[src/rtl/match_window_monitor_pkg.sv]
// Shared types and helpers for the match window monitor.
package match_window_monitor_pkg;

    typedef enum logic {IDLE, RUN} mwm_state_t;

    // Increment by one unless already at max_val; never wraps.
    function automatic logic [31:0] sat_add(input logic [31:0] a, input logic inc,
                                            input logic [31:0] max_val);
        return (inc && (a != max_val)) ? a + 32'd1 : a;
    endfunction

endpackage

[src/rtl/match_window_monitor.sv]
// Counts detector match pulses over fixed windows and reports each window's count
// on a valid/ready port, with a one-cycle alarm when the count reaches THRESH.
module match_window_monitor
    import match_window_monitor_pkg::*;
#(
    parameter int unsigned CNT_W      = 8,
    parameter int unsigned WIN_W      = 16,
    parameter int unsigned WINDOW_LEN = 1000,
    parameter int unsigned THRESH     = 4
) (
    input  logic             clk,
    input  logic             reset_n,
    input  logic             enable,
    input  logic             match_in,
    input  logic             report_ready,
    output logic             report_valid,
    output logic [CNT_W-1:0] report_count,
    output logic             report_overrun,
    output logic             alarm
);

    localparam logic [31:0] CntMax = 32'((64'd1 << CNT_W) - 64'd1);

    mwm_state_t       state;
    logic [WIN_W-1:0] win_cnt;
    logic [CNT_W-1:0] match_cnt;
    logic [CNT_W-1:0] next_cnt;
    logic             window_end;
    logic             crossing;

    always_comb begin
        next_cnt   = CNT_W'(sat_add(32'(match_cnt), match_in, CntMax));
        window_end = (win_cnt == WIN_W'(WINDOW_LEN - 1));
        // A saturated counter does not move, so it cannot re-cross the threshold.
        crossing   = (THRESH != 0) && (32'(next_cnt) == THRESH) && (next_cnt != match_cnt);
    end

    always_ff @(posedge clk or negedge reset_n) begin
        if (!reset_n) begin
            state          <= IDLE;
            win_cnt        <= '0;
            match_cnt      <= '0;
            report_valid   <= 1'b0;
            report_count   <= '0;
            report_overrun <= 1'b0;
            alarm          <= 1'b0;
        end else begin
            alarm <= 1'b0;
            // A window end in the same cycle overrides this below.
            if (report_valid && report_ready) begin
                report_valid   <= 1'b0;
                report_overrun <= 1'b0;
            end
            case (state)
                IDLE: begin
                    win_cnt   <= '0;
                    match_cnt <= '0;
                    if (enable) begin
                        state <= RUN;
                    end
                end
                RUN: begin
                    if (!enable) begin
                        state     <= IDLE;
                        win_cnt   <= '0;
                        match_cnt <= '0;
                    end else begin
                        alarm <= crossing;
                        if (window_end) begin
                            report_count   <= next_cnt;
                            report_valid   <= 1'b1;
                            report_overrun <= report_valid && !report_ready;
                            win_cnt        <= '0;
                            match_cnt      <= '0;
                        end else begin
                            win_cnt   <= win_cnt + WIN_W'(1);
                            match_cnt <= next_cnt;
                        end
                    end
                end
                default: state <= IDLE;
            endcase
        end
    end

endmodule

[config.mk]
export PLATFORM = asap7
export DESIGN_NAME = match_window_monitor
export DESIGN_NICKNAME = d
export VERILOG_FILES = /design/src/rtl/match_window_monitor_pkg.sv /design/src/rtl/match_window_monitor.sv
export SDC_FILE = /design/constraint.sdc
export NUM_CORES = 1
export LEC_CHECK = 0
export BUFFER_PORTS_ARGS = -buffer_cell BUFx2_ASAP7_75t_R
export CAP_MARGIN = 40
export CORE_MARGIN = 1.2
export CORE_UTILIZATION = 50
export CORNER = BC
export CTS_CLUSTER_DIAMETER = 20
export CTS_CLUSTER_SIZE = 12
export DETAILED_ROUTE_END_ITERATION = 8
export HOLD_SLACK_MARGIN = 10.0
export PLACE_DENSITY = 0.7
export SETUP_SLACK_MARGIN = 2.0
export SYNTH_ARGS = -nofsm -noshare
export SYNTH_HDL_FRONTEND = slang
export SYNTH_SLANG_ARGS = --single-unit
export TNS_END_PERCENT = 10
[constraint.sdc]
# times in ps, capacitances in fF
create_clock -name clk -period 190 [get_ports clk]
set_input_delay 57 -clock clk [delete_from_list [all_inputs] [get_ports clk]]
set_output_delay 57 -clock clk [all_outputs]
set_load 1 [all_outputs]
[asap7_excerpts/config.mk]
# Some lines of asap7/config.mk
# The design's config.mk overrides what is set with ?=.
export DONT_USE_CELLS          = *x1p*_ASAP7* *xp*_ASAP7*
export DONT_USE_CELLS          += SDF* ICG*
export IO_PLACER_H             ?= M4
export IO_PLACER_V             ?= M5
export MIN_ROUTING_LAYER       ?= M2
export MIN_CLK_ROUTING_LAYER   ?= M4
export MAX_ROUTING_LAYER       ?= M7
[asap7_excerpts/tech.lef]
# Some lines of asap7/lef/asap7_tech_1x_201209.lef
LAYER M2
  TYPE ROUTING ;
  DIRECTION HORIZONTAL ;
  WIDTH 0.018 ;
  PITCH 0.045 0.036 ;
END M2
LAYER M3
  TYPE ROUTING ;
  DIRECTION VERTICAL ;
  PITCH 0.036 ;
  WIDTH 0.018 ;
END M3
LAYER M4
  TYPE ROUTING ;
  DIRECTION HORIZONTAL ;
  PITCH 0.048 ;
  WIDTH 0.024 ;
END M4
LAYER M5
  TYPE ROUTING ;
  DIRECTION VERTICAL ;
  PITCH 0.048 ;
  WIDTH 0.024 ;
END M5
LAYER M6
  TYPE ROUTING ;
  DIRECTION HORIZONTAL ;
  PITCH 0.064 ;
  WIDTH 0.032 ;
END M6
LAYER M7
  TYPE ROUTING ;
  DIRECTION VERTICAL ;
  PITCH 0.064 ;
  WIDTH 0.032 ;
  TYPE ROUTING ;
  DIRECTION VERTICAL ;
END M7
# Some lines of asap7/lef/asap7sc7p5t_28_R_1x_220121a.lef
SITE asap7sc7p5t
  CLASS CORE ;
  SIZE 0.054 BY 0.270 ;
END asap7sc7p5t
[asap7_excerpts/setRC.tcl]
# Some lines of asap7/setRC.tcl
# Resistance in kohm and capacitance in fF, per um of wire. Final timing uses extracted values instead.
set_layer_rc -layer M2 -resistance 4.62311E-02 -capacitance 1.84542E-01
set_layer_rc -layer M3 -resistance 3.63251E-02 -capacitance 1.53955E-01
set_layer_rc -layer M4 -resistance 2.03083E-02 -capacitance 1.89434E-01
set_layer_rc -layer M5 -resistance 1.93005E-02 -capacitance 1.71593E-01
set_layer_rc -layer M6 -resistance 1.18619E-02 -capacitance 1.76146E-01
set_layer_rc -layer M7 -resistance 1.25311E-02 -capacitance 1.47030E-01
set_wire_rc -signal -resistance 3.23151E-02 -capacitance 1.73323E-01
set_wire_rc -clock -resistance 5.13971E-02 -capacitance 1.44549E-01
[asap7_excerpts/cells.lib]
/* An excerpt, not the whole library; the values are those that the flow read. Cells: for some kinds
   of gate, the type with the most total area after synthesis (run 1). It also covers part of the
   worst setup path after layout (run 1). Delay tables are given for some arcs of that path, cut to
   the rows and columns near its slews and loads. The other tables are samples, cut to their first
   index points. Units and nominal conditions, the same in each file, are given once. Other cells,
   attributes and tables are omitted. */
/* asap7/lib/NLDM/asap7sc7p5t_AO_RVT_FF_nldm_211120.lib.gz */
library (asap7sc7p5t_AO_RVT_FF_nldm_211120) {
  delay_model : table_lookup;
  capacitive_load_unit (1,ff);
  leakage_power_unit : "1pW";
  time_unit : "1ps";
  voltage_unit : "1V";
  input_threshold_pct_fall : 50;
  input_threshold_pct_rise : 50;
  nom_temperature : 0;
  nom_voltage : 0.77;
  output_threshold_pct_fall : 50;
  output_threshold_pct_rise : 50;
  slew_lower_threshold_pct_fall : 10;
  slew_lower_threshold_pct_rise : 10;
  slew_upper_threshold_pct_fall : 90;
  slew_upper_threshold_pct_rise : 90;
  operating_conditions (PVT_0P77V_0C) {
    process : 1;
    temperature : 0;
    voltage : 0.77;
  }
  power_lut_template (power_template_7x7_x1) {
    variable_1 : input_transition_time;
    variable_2 : total_output_net_capacitance;
  }
  cell (AO31x2_ASAP7_75t_R) {
    area : 0.23328;
    leakage_power () {
      value : 141.733;
    }
    pin (Y) {
      direction : output;
      function : "(A1 * A2 * A3) + (B)";
      internal_power () {
        related_pin : "B";
        when : "(!A1 * !A2 * !A3)";
        rise_power (power_template_7x7_x1) {
          index_1 ("5, 10, 20");
          index_2 ("1.44, 2.88, 5.76");
          values ( \
            "0.177666, 0.188503, 0.199898", \
            "0.165743, 0.174831, 0.186304", \
            "0.157039, 0.162521, 0.168298" \
          );
        }
      }
    }
    pin (A1) {
      direction : input;
      capacitance : 1.23661;
    }
    pin (A2) {
      direction : input;
      capacitance : 1.15767;
    }
    pin (A3) {
      direction : input;
      capacitance : 1.1476;
    }
    pin (B) {
      direction : input;
      capacitance : 0.995971;
    }
  }
}
/* asap7/lib/NLDM/asap7sc7p5t_SIMPLE_RVT_FF_nldm_211120.lib.gz */
library (asap7sc7p5t_SIMPLE_RVT_FF_nldm_250407) {
  lu_table_template (delay_template_7x7) {
    variable_1 : input_net_transition;
    variable_2 : total_output_net_capacitance;
  }
  cell (AND2x2_ASAP7_75t_R) {
    area : 0.08748;
    pin (Y) {
      direction : output;
      function : "(A * B)";
      timing () {
        related_pin : "B";
        timing_sense : positive_unate;
        timing_type : combinational;
        cell_rise (delay_template_7x7) {
          index_1 ("5, 10");
          index_2 ("1.44, 2.88, 5.76");
          values ( \
            "14.5526, 17.064, 21.3821", \
            "16.0074, 18.5079, 22.8394" \
          );
        }
      }
    }
    pin (A) {
      direction : input;
      capacitance : 0.565527;
    }
    pin (B) {
      direction : input;
      capacitance : 0.577011;
    }
  }
  cell (AND3x1_ASAP7_75t_R) {
    area : 0.08748;
    cell_leakage_power : 64.4823;
    leakage_power () {
      value : 64.4823;
    }
    pin (Y) {
      direction : output;
      function : "(A * B * C)";
    }
    pin (A) {
      direction : input;
      capacitance : 0.653322;
    }
    pin (B) {
      direction : input;
      capacitance : 0.612447;
    }
    pin (C) {
      direction : input;
      capacitance : 0.645417;
    }
  }
  cell (OR4x1_ASAP7_75t_R) {
    area : 0.10206;
    pin (Y) {
      direction : output;
      function : "(A) + (B) + (C) + (D)";
      timing () {
        related_pin : "A";
        timing_sense : positive_unate;
        timing_type : combinational;
        cell_fall (delay_template_7x7) {
          index_1 ("20, 40");
          index_2 ("2.88, 5.76");
          values ( \
            "33.0125, 40.9382", \
            "38.0753, 46.0905" \
          );
        }
      }
    }
    pin (A) {
      direction : input;
      capacitance : 0.65693;
    }
    pin (B) {
      direction : input;
      capacitance : 0.613645;
    }
    pin (C) {
      direction : input;
      capacitance : 0.612334;
    }
    pin (D) {
      direction : input;
      capacitance : 0.630443;
    }
  }
  cell (OR5x2_ASAP7_75t_R) {
    area : 0.13122;
    pin (Y) {
      direction : output;
      function : "(A) + (B) + (C) + (D) + (E)";
      timing () {
        related_pin : "E";
        timing_sense : positive_unate;
        timing_type : combinational;
        cell_fall (delay_template_7x7) {
          index_1 ("10, 20, 40");
          index_2 ("5.76, 11.52, 23.04");
          values ( \
            "48.9314, 58.1752, 73.7718", \
            "50.3752, 59.6173, 75.1861", \
            "52.8211, 62.0677, 77.6479" \
          );
        }
      }
    }
    pin (A) {
      direction : input;
      capacitance : 0.567263;
    }
    pin (B) {
      direction : input;
      capacitance : 0.522543;
    }
    pin (C) {
      direction : input;
      capacitance : 0.520554;
    }
    pin (D) {
      direction : input;
      capacitance : 0.52043;
    }
    pin (E) {
      direction : input;
      capacitance : 0.562403;
    }
  }
  cell (XOR2x2_ASAP7_75t_R) {
    area : 0.16038;
    pin (Y) {
      direction : output;
      function : "(A * !B) + (!A * B)";
      timing () {
        related_pin : "A";
        timing_sense : non_unate;
        timing_type : combinational;
        cell_rise (delay_template_7x7) {
          index_1 ("20, 40");
          index_2 ("1.44, 2.88, 5.76");
          values ( \
            "27.5547, 30.1879, 34.6614", \
            "31.3886, 34.001, 38.463" \
          );
        }
      }
    }
    pin (A) {
      direction : input;
      capacitance : 0.995826;
    }
    pin (B) {
      direction : input;
      capacitance : 1.08174;
    }
  }
}
/* asap7/lib/NLDM/asap7sc7p5t_SEQ_RVT_FF_nldm_220123.lib */
library (asap7sc7p5t_SEQ_RVT_FF_nldm_220123) {
  lu_table_template (delay_template_7x7) {
    variable_1 : input_net_transition;
    variable_2 : total_output_net_capacitance;
  }
  power_lut_template (passive_power_template_7x1) {
    variable_1 : input_transition_time;
  }
  cell (DFFASRHQNx1_ASAP7_75t_R) {
    area : 0.37908;
    leakage_power () {
      value : 190.671;
    }
    pin (QN) {
      direction : output;
      function : "IQN";
      timing () {
        related_pin : "CLK";
        timing_sense : non_unate;
        timing_type : rising_edge;
        cell_fall (delay_template_7x7) {
          index_1 ("10, 20, 40, 80");
          index_2 ("1.44, 2.88, 5.76");
          values ( \
            "41.9779, 48.2945, 57.9249", \
            "44.7739, 51.0991, 60.73", \
            "48.9207, 55.2367, 64.8754", \
            "54.4289, 60.7485, 70.3828" \
          );
        }
      }
    }
    pin (CLK) {
      direction : input;
      capacitance : 0.503152;
      internal_power () {
        when : "(!D * !RESETN * !SETN * !QN)";
        rise_power (passive_power_template_7x1) {
          index_1 ("5, 10, 20");
          values ( \
            "0.3345, 0.32966, 0.324972" \
          );
        }
      }
    }
    pin (D) {
      direction : input;
      capacitance : 0.623429;
    }
    pin (RESETN) {
      direction : input;
      capacitance : 0.802909;
    }
    pin (SETN) {
      direction : input;
      capacitance : 1.16446;
    }
    ff (IQN,IQNN) {
      clear : "!SETN";
      clocked_on : "CLK";
      next_state : "!D";
      preset : "!RESETN";
    }
  }
}
---- Yosys cells after proc, flatten, opt, wreduce, memory -nomap -nowiden ----
Cells that the tools add are included.
operators by class
  add/sub/neg operators ................... 2
  equal/unequal tests ..................... 4
  muxes and demuxes ....................... 18
  bitwise operators ....................... 1
  reductions and logical operators ........ 6
operators with widths
  operator                                          number
  two-way mux 16 bit                                2
  case mux 16 bit (2 select lines)                  1
  two-way mux 8 bit                                 3
  adder 16 x 1 -> 16 bit (second input constant)    1
  == test 16 x 10 -> 1 bit (second input constant)  1
  case mux 8 bit (2 select lines)                   1
  two-way mux 1 bit                                 11
  adder 8 x 1 -> 8 bit (second input constant)      1
  == test 8 x 3 -> 1 bit (second input constant)    1
  inequality test 8 bit                             1
  inequality test 8 bit (second input constant)     1
  logical AND 1 bit                                 4
  AND reduction 3 bit                               1
  zero test 1 bit                                   1
  NOT 1 bit                                         1
storage, ports and cells
  register bits after elaboration ......... 36
  input bits .............................. 5
  word-level logic and storage cells ...... 38

---- Depth between registers and ports, before layout ----
Gate-level depths: netlist (run 1).
  word-level depth ........................ 7
  gate-level depth with buffers ........... 6

---- Worst setup path before layout (run 1) ----
OpenSTA, ideal clock, no wires.
  path kind ............................... register -> register
  start ................................... reg win_cnt[5]
  end ..................................... reg win_cnt[14]
  data arrival time ....................... 179.8 ps
  path slack .............................. -4.4 ps
  stages on the path, launching flop included .. 5
  period minus slack after synthesis ...... 194.4 ps
  cells stage by stage .................... DFFASRHQNx1 OR5x2 OR4x1 XOR2x2 AND2x2
between the ends
  longest elaborated chain between the ends .. 4
  elaborated cells on any way between the ends .. 5
  those cells by class .................... add/sub (1); eq/ne (1); mux (3)
ends and longest elaborated chain
  what                                                                       line                                                    text
  start, declared                                                            match_window_monitor.sv:25                              logic [WIN_W-1:0] win_cnt;
  start signal, assigned                                                     match_window_monitor.sv:76                              win_cnt <= win_cnt + WIN_W'(1);
  adder 16 x 1 -> 16 bit / == test 16 x 10 -> 1 bit (equally long branches)  match_window_monitor.sv:76, match_window_monitor.sv:33
  two-way mux 16 bit (*)                                                     match_window_monitor.sv:69                              if (window_end) begin
  two-way mux 16 bit (*)                                                     match_window_monitor.sv:63                              if (!enable) begin
  case mux 16 bit (2 select lines) (*)                                       match_window_monitor.sv:54                              case (state)
Mark *: on every way between the ends. The rest lies on a longest branch, timed or not.
A chain may end at the register's enable or synchronous reset.

---- Final worst setup path (run 1) ----
Ends and elaborated chain as after synthesis.

---- The excerpt's cells in the synthesized netlist (run 1) ----
cells by type
  cell type         number  area (sq um)
  DFFASRHQNx1       36      13.647
  AO31x2            7       1.633
  AND3x1            16      1.400
  AND2x2            9       0.787
  OR4x1             7       0.714
  XOR2x2            3       0.481
  OR5x2             1       0.131
  other types (25)  93      8.821
  total             172     27.615

---- Worst setup path after layout (run 1), arc by arc ----
Extracted parasitics: loads include the wires, and delays are computed at the effective capacitance, not at the whole load.
start of the path
  path kind ............................... register -> register
  launch clock arrival .................... 38.1 ps
arc by arc
  cell type    timing arc  edges         input wire delay (ps)  slew at the input (ps)  load (fF)  cell delay (ps)  arrival at the output (ps)
  DFFASRHQNx1  CLK to QN   rise to fall  0.0                    24.6                    1.46       45.8             83.9
  OR5x2        E to Y      fall to fall  0.1                    19.2                    5.90       50.1             134.1
  OR4x1        A to Y      fall to fall  0.8                    26.9                    4.20       38.1             173.0
  XOR2x2       A to Y      fall to rise  0.8                    28.9                    0.68       27.9             201.7
  AND2x2       B to Y      rise to rise  0.1                    6.9                     0.74       13.9             215.6
end of the path
  data arrival time ....................... 215.7 ps
  data required time ...................... 216.3 ps
  path slack .............................. 0.6 ps

==> impl.org, run 1 <==
** Setup path
- Critical Path AT :: 216 ps
- The critical path contains buffers and inverters numbering 0 combined.
- CP endpoint kind :: flip-flop
- By startpoint and endpoint, the worst setup path is classified as reg2reg.
- Crit path largest cell delay :: 50 ps
- The signal on the critical path passes through OR5x2, OR4x1, XOR2x2, AND2x2.
- The cell family contributing the most delay on the critical path is simple AND/OR/NAND/NOR gates.
- STA classifies the critical path startpoint as a flip-flop.
- CP max FO :: 5
- On the critical path, the stage with the largest delay is an instance of OR5x2_ASAP7_75t_R.
- Data on the critical path is required at its endpoint by roughly 220 ps.

** Yosys
- Counting flops with an async set or reset pin after synthesis yields a share of 100.0%.
- Average footprint of a synthesized cell :: 0.1606 sq um
- The top cell type by area accounts for about half of the synthesized area.
- Summing the sequential cell areas from Yosys gives 49.42% of the chip area.
- In the post-synthesis netlist, the biggest area contributors are DFFASRHQNx1_ASAP7_75t_R 49%, AO31x2_ASAP7_75t_R 5.9%, AND3x1_ASAP7_75t_R 5.1%.
- In this run, synthesis produced a sequential element count of 36.
- For this run, the number of Yosys warnings is 1.
- Synthesis handed over a netlist of 172 instances.
- After synthesis, the netlist uses 32 different library cells.
- Top cell type by total area after synthesis :: DFFASRHQNx1_ASAP7_75t_R
- Commonest register cell after synthesis :: DFFASRHQNx1_ASAP7_75t_R
- The mapped netlist covers between 20 and 30 sq um.
- Top cells by count, synth :: 36 x DFFASRHQNx1_ASAP7_75t_R, 18 x INVx1_ASAP7_75t_R, 16 x AND3x1_ASAP7_75t_R, 10 x NAND2x1_ASAP7_75t_R, 10 x OAI21x1_ASAP7_75t_R
- Count leader, synth :: DFFASRHQNx1_ASAP7_75t_R

** Global route
- In the global route stage, M4 resource usage came out at 2.481%.
- Entering global routing, the biggest net connects 37 pins.
- First-pass GRT wire length :: 874 um
- Congestion Overflow GR :: 0
- Total track usage :: 6.835%
- In this run the most used layer during global routing was M2.
- Global routing usage on M3 :: 13.44%
- M2 layer usage reported by global route :: about 16%
- Via count of the first global-routing pass :: 1811

** Drt
- After detailed routing, the number of remaining DRC violations is 0.
- After detailed routing, the average wire length per cell comes to ~1.7 um.
- Final routed wirelength across all metal layers :: 521 um
- Total iterations of the first detailed-routing run :: 2
- For this block, wires on M2 add up to 205 um.
- M4 layer wire length in the routed design :: 46 um
- M3 WL :: 260 um
- Number of routed nets with antenna violations :: 0
- Across all layers, the routed design uses 1957 vias.
- Violation count after the first detailed-route iteration :: 23
- In the routed layout, each cell is associated on average with a via count of 6.416.

** Layout
- Ant diodes :: 0
- Synth-to-layout area growth :: 26.40%
- Count of filler cells inserted in the layout :: 269
- Layout cell share with drive strength beyond 1 :: between 30% and 40%
- Final-stage net count :: 257
- Cells fill 67.70% of the core in the end.
- In the final layout, the multi-input gates occupy approximately 13 sq um.
- Sequential Area :: 13.65 sq um

** Power
- Leak pwr :: 18.93 nW
- Power per cell area :: 12750 mW/mm^2
- VDD sags by at most 4.071 mV.

** Timing
- Count of final hold-check violations :: 0
- The worst pin sits at a relative slew slack of 62.31%.
- The final critical path takes up around 100% of the cycle.
- Pin slew with the least headroom to its limit :: 120.6 ps
- For this run, the top clock speed supported by timing is roughly 5300 MHz.
- Final count of negative-setup-slack endpoints :: 0
- After layout, the minimum clock period comes to 189.4 ps.
- Between clock sinks in the finished design, the worst skew comes to between 3 and 4 ps.
- The number of pins exceeding their max-slew limit in the final report is 0.
- Across all hold checks on the routed design, the worst slack comes to about 18 ps.
- Setup repair after global routing could not meet its margin everywhere.

** Floorplanning
- Initial core utilization :: between 50 and 60%
- Pin placement for this block handled 16 I/O pins.
- In this run the vertical extent of the chip is 9.831 um.
- After floorplanning, the core was divided into 26 placement rows.
- The floorplan step defined a die boundary enclosing 96.65 sq um.
- Area inside the core boundary :: slightly above 50 sq um
- Width of the die :: 9.831 um

** Placed design
- Port buffering added 15 buffers.
- The wire-length estimate of the detail-placed layout is 381.5 um.
- At the end of routability-driven placement, the weighted congestion stood at 0.5727.

** Clock network
- Clock sink count :: 36
- Bufs on Longest Clock Path :: 2
- TritonCTS created 5 clock buffers.
- CTS tree :: done
- In this run the clock root is driven by a BUFx2_ASAP7_75t_R.
- Reg clk slew, reported paths :: around 25 ps
- For the worst-skew pair, the clock arrives at the later sink with an insertion delay of 38 ps.
- The clock tree synthesis step divided the H-tree into 2 levels.

** Status
- The run finished with clean final reports.

** Run
- Count of maximum capacitance violations :: 0

** Hold path
- Type of the most critical hold path :: in2reg
## routing by layer
layer,vias to the layer above,share of wire (%)
M7,-,0
M6,0,0
M5,0,1.5
M4,8,8.8
M3,121,50
M2,1101,39
M1,727,-
## registers in the layout, indices dropped and copies added, names as in the netlist
name and count:
alarm 1, match_cnt 8, report_count 8, report_overrun 1
report_valid 1, state 1, win_cnt 16
## logic make-up (layout without fill, tap and decap cells)
logic type | count (synthesis) | in the layout | synth area share (%)
AO/OA/AOI/OAI | 35 | 35 | 17.95
XOR/XNOR | 3 | 3 | 1.742
buffers and inverters | 24 | 70 | 5.333
flip-flops | 36 | 36 | 49.42
other | 1 | 36 | 0.1584
AND/OR/NAND/NOR | 73 | 73 | 25.40
## power breakdown
part           internal [mW]  switching, mW
Clock                  0.130         0.0952
Combinational         0.0119         0.0273
Sequential             0.179        0.00145
Total                  0.321          0.124
## timing repair
item / in CTS / in global routing
gates resized for setup: 1 / 2
hold buffers: 0 / 0
setup buffers: 2 / 4
pin swaps: 3 / 6
endpoints found under the setup margin: 17 / 5
## worst paths after layout
kind	from	end	slack [ps]	depth (start not counted)
worst max-delay path	win_cnt[5]$_DFF_PN0_	win_cnt[14]$_DFF_PN0_	0.6	4
worst min-delay path	enable	state$_DFF_PN0_	18	1
worst max register to register	win_cnt[5]$_DFF_PN0_	win_cnt[14]$_DFF_PN0_	0.6	4
worst min register to register	report_count[7]$_DFFE_PN0P_	report_count[7]$_DFFE_PN0P_	40	1
max in group asynchronous	reset_n	report_count[0]$_DFFE_PN0P_	128	1
min in group asynchronous	reset_n	win_cnt[13]$_DFF_PN0_	34	1
## metrics by stage
| step | cell area [sq um] | setup slack, ps | instances | total power, mW | setup TNS, ps |
|---|---|---|---|---|---|
| after detailed placement | 33.14 | 0.01006 | 291 | 0.2235 | 0 |
| final | 34.90 | 0.6206 | 305 | 0.4452 | 0 |
| after CTS | 34.51 | -1.809 | 301 | 0.4473 | -1.809 |
| after global placement | 33.14 | 2.616 | 291 | 0.2230 | 0 |
| after global routing | 34.90 | -1.586 | 305 | 0.4586 | -1.590 |
| after floorplan | 29.15 | -2.016 | 207 | 0.2106 | -2.016 |
## placed cells by master, fill, tap and decap left out, types with 5 or more instances in the layout
cell	instances
OR4x1_ASAP7_75t_R	7
NAND2x1_ASAP7_75t_R	10
OAI21x1_ASAP7_75t_R	10
AND2x2_ASAP7_75t_R	9
BUFx3_ASAP7_75t_R	26
AND3x1_ASAP7_75t_R	16
NOR2x1_ASAP7_75t_R	7
DFFASRHQNx1_ASAP7_75t_R	36
AO21x1_ASAP7_75t_R	6
INVx1_ASAP7_75t_R	18
AND4x1_ASAP7_75t_R	5
TIEHIx1_ASAP7_75t_R	36
BUFx2_ASAP7_75t_R	20
AO31x2_ASAP7_75t_R	7
## final cells by class
type	instances	area share, %
well taps	52	4.344
flip-flops and latches	36	39.10
inverters	18	2.256
repair buffers	44	10.82
clock buffers	8	2.882
multi-input cells	111	36.09
tie cells	36	4.511
## worst register-to-register path, stage by stage (launching register included)
cell,delay [ps]
DFFASRHQNx1_ASAP7_75t_R,46
OR5x2_ASAP7_75t_R,50
OR4x1_ASAP7_75t_R,39
XOR2x2_ASAP7_75t_R,29
AND2x2_ASAP7_75t_R,14
(Power assumes the default switching activity.)
==> inputs of run 2 (changes only) <==
CORE_MARGIN = 2   (was 1.2)
==> run 2 against run 1 <==
Effect of this change: the flow now finishes with violations (negative setup slack); critical endpoint unchanged; die area rose by 35%; largest power group is now sequential cells; sequential share of layout area rose by 0.80 points; wire length rose by 1.3%; global-route usage fell by 1.9 points; clock power fell by 25%; cell count fell by 0.98%; flip-flop and latch count did not move; first-iteration DRC count fell by 4.3%; combinational power fell by 5.6%; fmax fell by 0.86%.
==> impl.org, run 2 (same netlist as run 1, synthesis figures left out) <==
** Setup path
- Endpoint of the most critical setup path :: win_cnt[14]$_DFF_PN0_
- CP endpoint kind :: flip-flop
- Critical Path AT :: 218 ps
- Startpoint type of the worst setup path :: flip-flop
- The critical path in this run is classified as reg2reg.
- Tracing the worst setup path back leads to its startpoint at win_cnt[4]$_DFF_PN0_.
- WP data required :: 217 ps
- Worst Reg-to-Reg Cells :: 4
- Startpoint of the lowest-slack register-to-register path :: win_cnt[4]$_DFF_PN0_
- Setup slack on the worst reg-to-reg path comes out at -1 ps.
- In this run the critical register-to-register path is captured at win_cnt[14]$_DFF_PN0_.
- CP max FO :: 8

** Floorplanning
- For this design the top-level I/O count stands at 16.
- Height of the die :: 11.43 um
- Cell Rows :: 26
- Measured along the x axis, the die boundary spans 11.43 um.
- The die covers 130.7 sq um.
- Area inside the core boundary :: 51.55 sq um
- Once the floorplan was initialized, standard cells occupied 53.56% of the core.

** Layout
- Ranked by flip-flop count, first place goes to win_cnt.
- Compared with the post-synthesis result, the final layout area differs by 23.86%.
- The layout has 253 filler cells.
- Max FFs per register :: 16
- In the final layout, the multi-input gates occupy between 10 and 15 sq um.
- The repair_antennas step left the layout with diodes totalling 0.
- Final-stage net count :: 254
- Largest registers :: win_cnt (16), match_cnt (8), report_count (8)
- Final non-filler cell total :: 302
- In the final layout, the share of cells above drive strength 1 is 33.60%.
- In the final layout, flip-flops and latches occupy 13.65 sq um.
- For this run, the share of the core covered by cells in the final layout is 66.35%.
- In the layout the commonest cells are 36 x DFFASRHQNx1_ASAP7_75t_R, 36 x TIEHIx1_ASAP7_75t_R, 24 x BUFx3_ASAP7_75t_R, 21 x BUFx2_ASAP7_75t_R, 18 x INVx1_ASAP7_75t_R.

** Placed design
- Number of placed instances with taps included :: roughly 290
- Summed over all nets, the half-perimeter wirelength after detailed placement is a little over 400 um.
- At the end of routability-driven placement, the weighted congestion stood at 0.5788.
- OpenSTA, run right after detailed placement, puts the worst setup slack at -5.694 ps.
- The count of buffers added on input and output ports is 15.

** Timing
- For the pin with the worst max-slew slack, the measured transition is 116.7 ps.
- In the post-route analysis, the smallest setup slack over all paths is -1.029 ps.
- Final worst path period share :: 100.5%
- Achievable Freq :: approximately 5200 MHz
- On the final layout, the worst clock skew is between 3 and 4 ps.
- Final critical path time including I/O delays and setup :: 191.0 ps
- Final slew viol count :: 0
- The number of hold violations in the final report is 0.
- Setup repair after global routing could not meet its margin everywhere.
- Worst slew slack as a fraction of its limit :: 63.52%
- Final count of negative-setup-slack endpoints :: 1

** Global route
- In the global route stage, overall resource usage came out at slightly below 5%.
- Via count of the first global-routing pass :: 1818
- Largest net degree at the start of global routing :: 37
- The first global-routing pass estimated 864 um of wire.
- Congestion Overflow GR :: 0

** Clock network
- Insertion delay of the later-clocked pin in the worst-skew pair :: slightly below 40 ps
- Clock sink count :: 36
- Level count of the clock H-tree :: 2
- In this run, post-CTS hold repair placed 0 buffers.
- Number of buffers inserted during clock tree synthesis :: 5
- CTS tree :: done
- Clock-pin slew was measured on the worst setup and hold paths at between 20 and 30 ps.
- Clock tree synthesis selected as its root buffer the cell BUFx2_ASAP7_75t_R.
- Bufs on Longest Clock Path :: 2

** Status
- The flow ran to the end, but the final reports show violations.
- The checks that failed: negative setup slack.

** Drt
- After detailed routing, the number of vias per cell comes to 6.252.
- Routed via count :: 1888
- Number of routed nets with antenna violations :: 0
- Total iterations of the first detailed-routing run :: 2
- Violation count after the first detailed-route iteration :: 22
- Wire per inst :: 1.748 um
- Final routed DRC violation total :: 0
- Summed over all layers, the routed wires come to roughly 530 um.

** Power
- Power per cell area :: 11270 mW/mm^2
- Total power of the final layout :: 385.4 uW
- VDD sags by at most 4.218 mV.
- Summed over all cells, the static leakage comes to 18.36 nW.

** Hold path
- Critical hold path startpoint :: enable
- The tightest min-delay check is of the in2reg type.

** Run
- Count of maximum capacitance violations :: 0
## run 2: report_power, final
part | switching [mW] | total, mW | internal (mW)
sequential | 0.00144 | 0.181 | 0.179
clock | 0.0984 | 0.168 | 0.0692
combinational | 0.0264 | 0.0370 | 0.0106
## run 2: cell type report
cell class,count,area share [%]
sequential,36,39.90
multi-input combinational,111,36.53
clock inverter,1,0.2558
inverter,18,2.302
timing repair buffer,41,10.19
tap,52,4.433
tie,36,4.604
clock buffer,7,1.790
## run 2: worst max-delay path: stages (launching register included)
cell and delay [ps]:
DFFASRHQNx1_ASAP7_75t_R 46, OR5x2_ASAP7_75t_R 52, OR4x1_ASAP7_75t_R 39, XOR2x2_ASAP7_75t_R 27, AND2x2_ASAP7_75t_R 14
## run 2: how the worst min path moves through the flow
stage | slack (ps) | cells after the start | end
after detailed placement | 40 | 1 | report_count[7]$_DFFE_PN0P_
after global placement | 40 | 1 | report_count[7]$_DFFE_PN0P_
after CTS | 16 | 1 | state$_DFF_PN0_
after floorplan | 38 | 1 | report_count[7]$_DFFE_PN0P_
after global routing | 13 | 1 | state$_DFF_PN0_
final | 16 | 1 | state$_DFF_PN0_
## run 2: through the flow
stage	hold slack, ps	setup TNS, ps	instance area (sq um)
floorplan	38.16	-2.016	29.15
global placement	39.68	-0.9722	33.26
detailed placement	39.80	-10.28	33.26
CTS	15.92	0	34.07
global route	12.87	-4.250	34.20
finish	15.72	-1.029	34.20
## run 2: what timing repair did
action | in CTS | in global routing
resized for setup | 2 | 3
setup buffers | 1 | 0
pin swaps | 0 | 5
setup endpoints to repair | 5 | 16
## run 2: routing by layer
metal	routed length (um)	vias to the layer above	track usage, %	part of all wire (%)
M7	0	-	0	0
M6	0	0	0	0
M5	14	0	1.869	2.7
M4	43	19	1.254	8.1
M3	283	108	10.65	54
M2	187	1039	10.21	35
M1	-	722	-	-
==> inputs of run 3 (changes only) <==
ABC_AREA = 1   (was default)
SETUP_SLACK_MARGIN = 40.0   (was 2.0)
==> run 3 against run 2 <==
Effect of this change: the run now ends clean; synthesized cell count grew 21%; wire length decreased by 10%; critical path depth rose by 3; sequential power shrank 5%; largest cell class is now multi-input gates; highest routed layer unchanged.
==> impl.org, run 3 <==
** Power
- Total power of the final layout :: 374.3 uW
- Worst vdd ir :: 2.648 mV
- The share of total power dissipated in the clock network is a little over two fifths.
- Of the total power, combinational logic draws between 10% and 20%.
- Power per cell area :: 10000 mW/mm^2
- Portion of total power attributed to sequential cells :: 46.0%
- Sw Ratio :: 31.94%
- Internal power summed over all cells :: 254.7 uW
- In this run the power spent charging and discharging nets is 119.5 uW.
- Leak pwr :: approximately 21 nW

** Run
- Count of maximum capacitance violations :: 0

** Hold path
- For hold timing, the worst endpoint is state$_DFF_PN0_.
- Critical hold path startpoint :: enable
- Hold Path Depth :: 1
- The worst hold path belongs to the class in2reg.

** Timing
- Static timing analysis puts the maximum clock frequency at 5731 MHz.
- Pin slew with the least headroom to its limit :: 117.4 ps
- Skew final :: 3.179 ps
- The worst pin sits at a relative slew slack of 63.30%.
- Count of final hold-check violations :: 0
- The number of pins exceeding their max-slew limit in the final report came to 0.
- RSZ-0062 raised after global routing :: yes
- Hold is met by 16.57 ps.
- After layout, the worst path uses approximately nine tenths of the clock period.
- Final count of negative-setup-slack endpoints :: 0
- The worst path meets setup with 15.50 ps of slack.
- After layout, the minimum clock period comes to around 170 ps.
- For the final routed database, the setup TNS stands at 0 ps.

** Yosys
- Synthesis inferred 36 register bits.
- In the synthesized netlist the async set-or-reset flop fraction comes to 100.0%.
- Post-synth design cell area :: 29.52 sq um
- Top cells by count, synth :: 36 x DFFASRHQNx1_ASAP7_75t_R, 36 x INVx1_ASAP7_75t_R, 34 x NOR2x1_ASAP7_75t_R, 17 x AND2x2_ASAP7_75t_R, 16 x NAND2x1_ASAP7_75t_R
- Averaged over all synthesized cells, the footprint is around 0.14 sq um.
- After synthesis, flip-flops and latches occupy 46.22% of the total area.
- Cell variety after synth :: 28
- Sorting the synthesized cells by area gives the leading types as DFFASRHQNx1_ASAP7_75t_R 46%, NOR2x1_ASAP7_75t_R 10%, INVx1_ASAP7_75t_R 5.3%.
- For this run, the number of Yosys warnings is 1.
- In the synthesized netlist, the number of instances is 208.
- Commonest register cell after synthesis :: DFFASRHQNx1_ASAP7_75t_R
- Share of Yosys cell area claimed by the top area cell type :: between 40% and 50%
- Top cell type by total area after synthesis :: DFFASRHQNx1_ASAP7_75t_R

** Drt
- In the routed layout, each cell is associated on average with a via count of 5.491.
- After detailed routing, the number of remaining DRC violations is 0.
- Summed over all nets, wire length on M4 after detailed routing comes to 20 um.
- For this block, wires on M2 add up to 183 um.
- The detailed router placed 1911 vias in this run.
- The first TritonRoute pass finished after 4 iterations.
- Violation count after the first detailed-route iteration :: 59
- Detailed routing placed a total of around 250 um of wire on M3.
- Wire per inst :: 1.362 um
- The highest layer touched by signal routing is M5.
- Number of routed nets with antenna violations :: 0
- Final routed wirelength across all metal layers :: between 400 and 500 um

** Setup path
- Critical Path AT :: approximately 200 ps
- The critical path goes through NOR2x2, NAND2x2, INVx2, AND3x2, NAND3x1, AND2x2, NOR2x1.
- In this run the register-to-register setup slack is 15 ps.
- The worst setup path is of the reg2reg kind.
- Startpoint of the lowest-slack register-to-register path :: win_cnt[0]$_DFF_PN0_
- At the worst endpoint, the required time is 216 ps.
- The worst setup path is launched from a flip-flop.
- STA classifies the critical path endpoint as a flip-flop.
- CP max FO :: 6
- The endpoint identified for the worst register-to-register timing path is report_overrun$_DFF_PN0_.
- Worst Reg-to-Reg Cells :: 7
- Cell with the biggest individual delay on the critical path :: DFFASRHQNx1_ASAP7_75t_R
- The largest single stage delay on the critical path is roughly 52 ps.

** Layout
- Layout cell share with drive strength beyond 1 :: 32.31%
- Final cell area excluding filler cells :: about 37 sq um
- Final non-filler cell total :: 348
- win_cnt holds more flip-flops than any other register.
- In the layout the commonest cells are 36 x DFFASRHQNx1_ASAP7_75t_R, 36 x TIEHIx1_ASAP7_75t_R, 35 x INVx1_ASAP7_75t_R, 34 x NOR2x1_ASAP7_75t_R, 26 x BUFx3_ASAP7_75t_R.
- Max FFs per register :: 16
- Final-stage net count :: 298
- At the end of the flow the core is filled with cells to 67.43%.
- Largest registers :: win_cnt (16), match_cnt (8), report_count (8)
- From synthesis to final layout, the design area changed by 26.77%.
- The repair_antennas step left the layout with diodes totalling 0.

** Clock network
- Clock sink count :: 36
- Hold-fix buffers, CTS :: 0
- Number of buffers inserted during clock tree synthesis :: 5
- Reg clk slew, reported paths :: roughly 23 ps
- The H-tree generated during clock tree synthesis spans 2 levels.
- Bufs on Longest Clock Path :: 2
- Insertion delay of the later-clocked pin in the worst-skew pair :: roughly 38 ps
- Root buffer cell :: BUFx2_ASAP7_75t_R
- TritonCTS built the clock tree.

** Status
- Result of the run :: completed

** Floorplanning
- Area inside the core boundary :: ~56 sq um
- The die covers 136.5 sq um.
- Cell Rows :: 27
- In this run the horizontal extent of the chip is 11.68 um.
- Height of the die :: 11.68 um
- Once the floorplan was initialized, standard cells occupied a little over half of the core.
- In this run the count of I/O pins placed on the die edge is 16.

** Placed design
- Once detailed placement completed, the half-perimeter wirelength came to 352.7 um.
- Worst slack at placement :: approximately 6.3 ps
- Port bufs :: 15
- Summing all placed instances gives a cell area of 35.25 sq um.
- In this run, placement finished with an instance count of about 330.
- Gp weighted congestion :: approximately 0.54

** Global route
- The number of global-route vias before repair came to 1772.
- Congestion Overflow GR :: 0
- The first global-routing pass estimated 810 um of wire.
- Entering global routing, the biggest net connects 37 pins.
- Total track usage :: 4.478%
==> run 3: layer usage <==
| layer | GRT usage (%) | vias up |
|---|---|---|
| M4 | 1.380 | 21 |
| M6 | 0 | 0 |
| M1 | - | 770 |
| M2 | 9.405 | 1065 |
| M3 | 9.321 | 55 |
| M7 | 0 | - |
| M5 | 1.598 | 0 |
==> run 3: how the worst max path moves through the flow <==
stage | startpoint | end | slack [ps] | cells after the start
after detailed placement | win_cnt[1]$_DFF_PN0_ | report_count[2]$_DFFE_PN0P_ | 6 | 8
after floorplan | win_cnt[0]$_DFF_PN0_ | win_cnt[10]$_DFF_PN0_ | -3 | 7
after global routing | win_cnt[1]$_DFF_PN0_ | win_cnt[15]$_DFF_PN0_ | 9 | 8
after global placement | enable | report_count[7]$_DFFE_PN0P_ | 8 | 7
after CTS | win_cnt[0]$_DFF_PN0_ | report_overrun$_DFF_PN0_ | 14 | 8
final | win_cnt[0]$_DFF_PN0_ | report_overrun$_DFF_PN0_ | 15 | 7
==> run 3: cell type report <==
type	instances	area, sq um
fillers	306	18.08
multi-input cells	130	14.11
flip-flops and latches	36	13.65
repair buffers	46	4.097
inverters	38	1.735
well taps	54	1.575
tie cells	36	1.575
clock buffers	8	0.6853
==> run 3: power groups by stage <==
stage / sequential [mW] / clock (mW) / combinational [mW]
after floorplan: 0.178 / 0 / 0.0245
after global placement: 0.178 / 0 / 0.0373
after detailed placement: 0.178 / 0 / 0.0373
after CTS: 0.172 / 0.165 / 0.0385
after global routing: 0.172 / 0.174 / 0.0416
final: 0.172 / 0.163 / 0.0393
==> run 3: critical path, delay by kind of cell (launching register included) <==
family                 cells  cell delay, ps
and+or+nand+nor            6             103
DFF                        1              52
buffers and inverters      1               6
==> run 3: cells by family after synthesis <==
| family | count (synthesis) | synth area share [%] |
|---|---|---|
| AOI/OAI and AO/OA | 30 | 11.26 |
| xor gates and xnor gates | 6 | 3.259 |
| buffers and inverters | 42 | 7.309 |
| DFF | 36 | 46.22 |
| other | 1 | 0.1481 |
| and+or+nand+nor | 93 | 31.80 |
==> run 3: what timing repair did <==
action,in CTS,in global routing
setup buffers,9,2
endpoints found under the setup margin,46,46
pin swaps,5,5
resized for setup,5,0
cloned,1,0
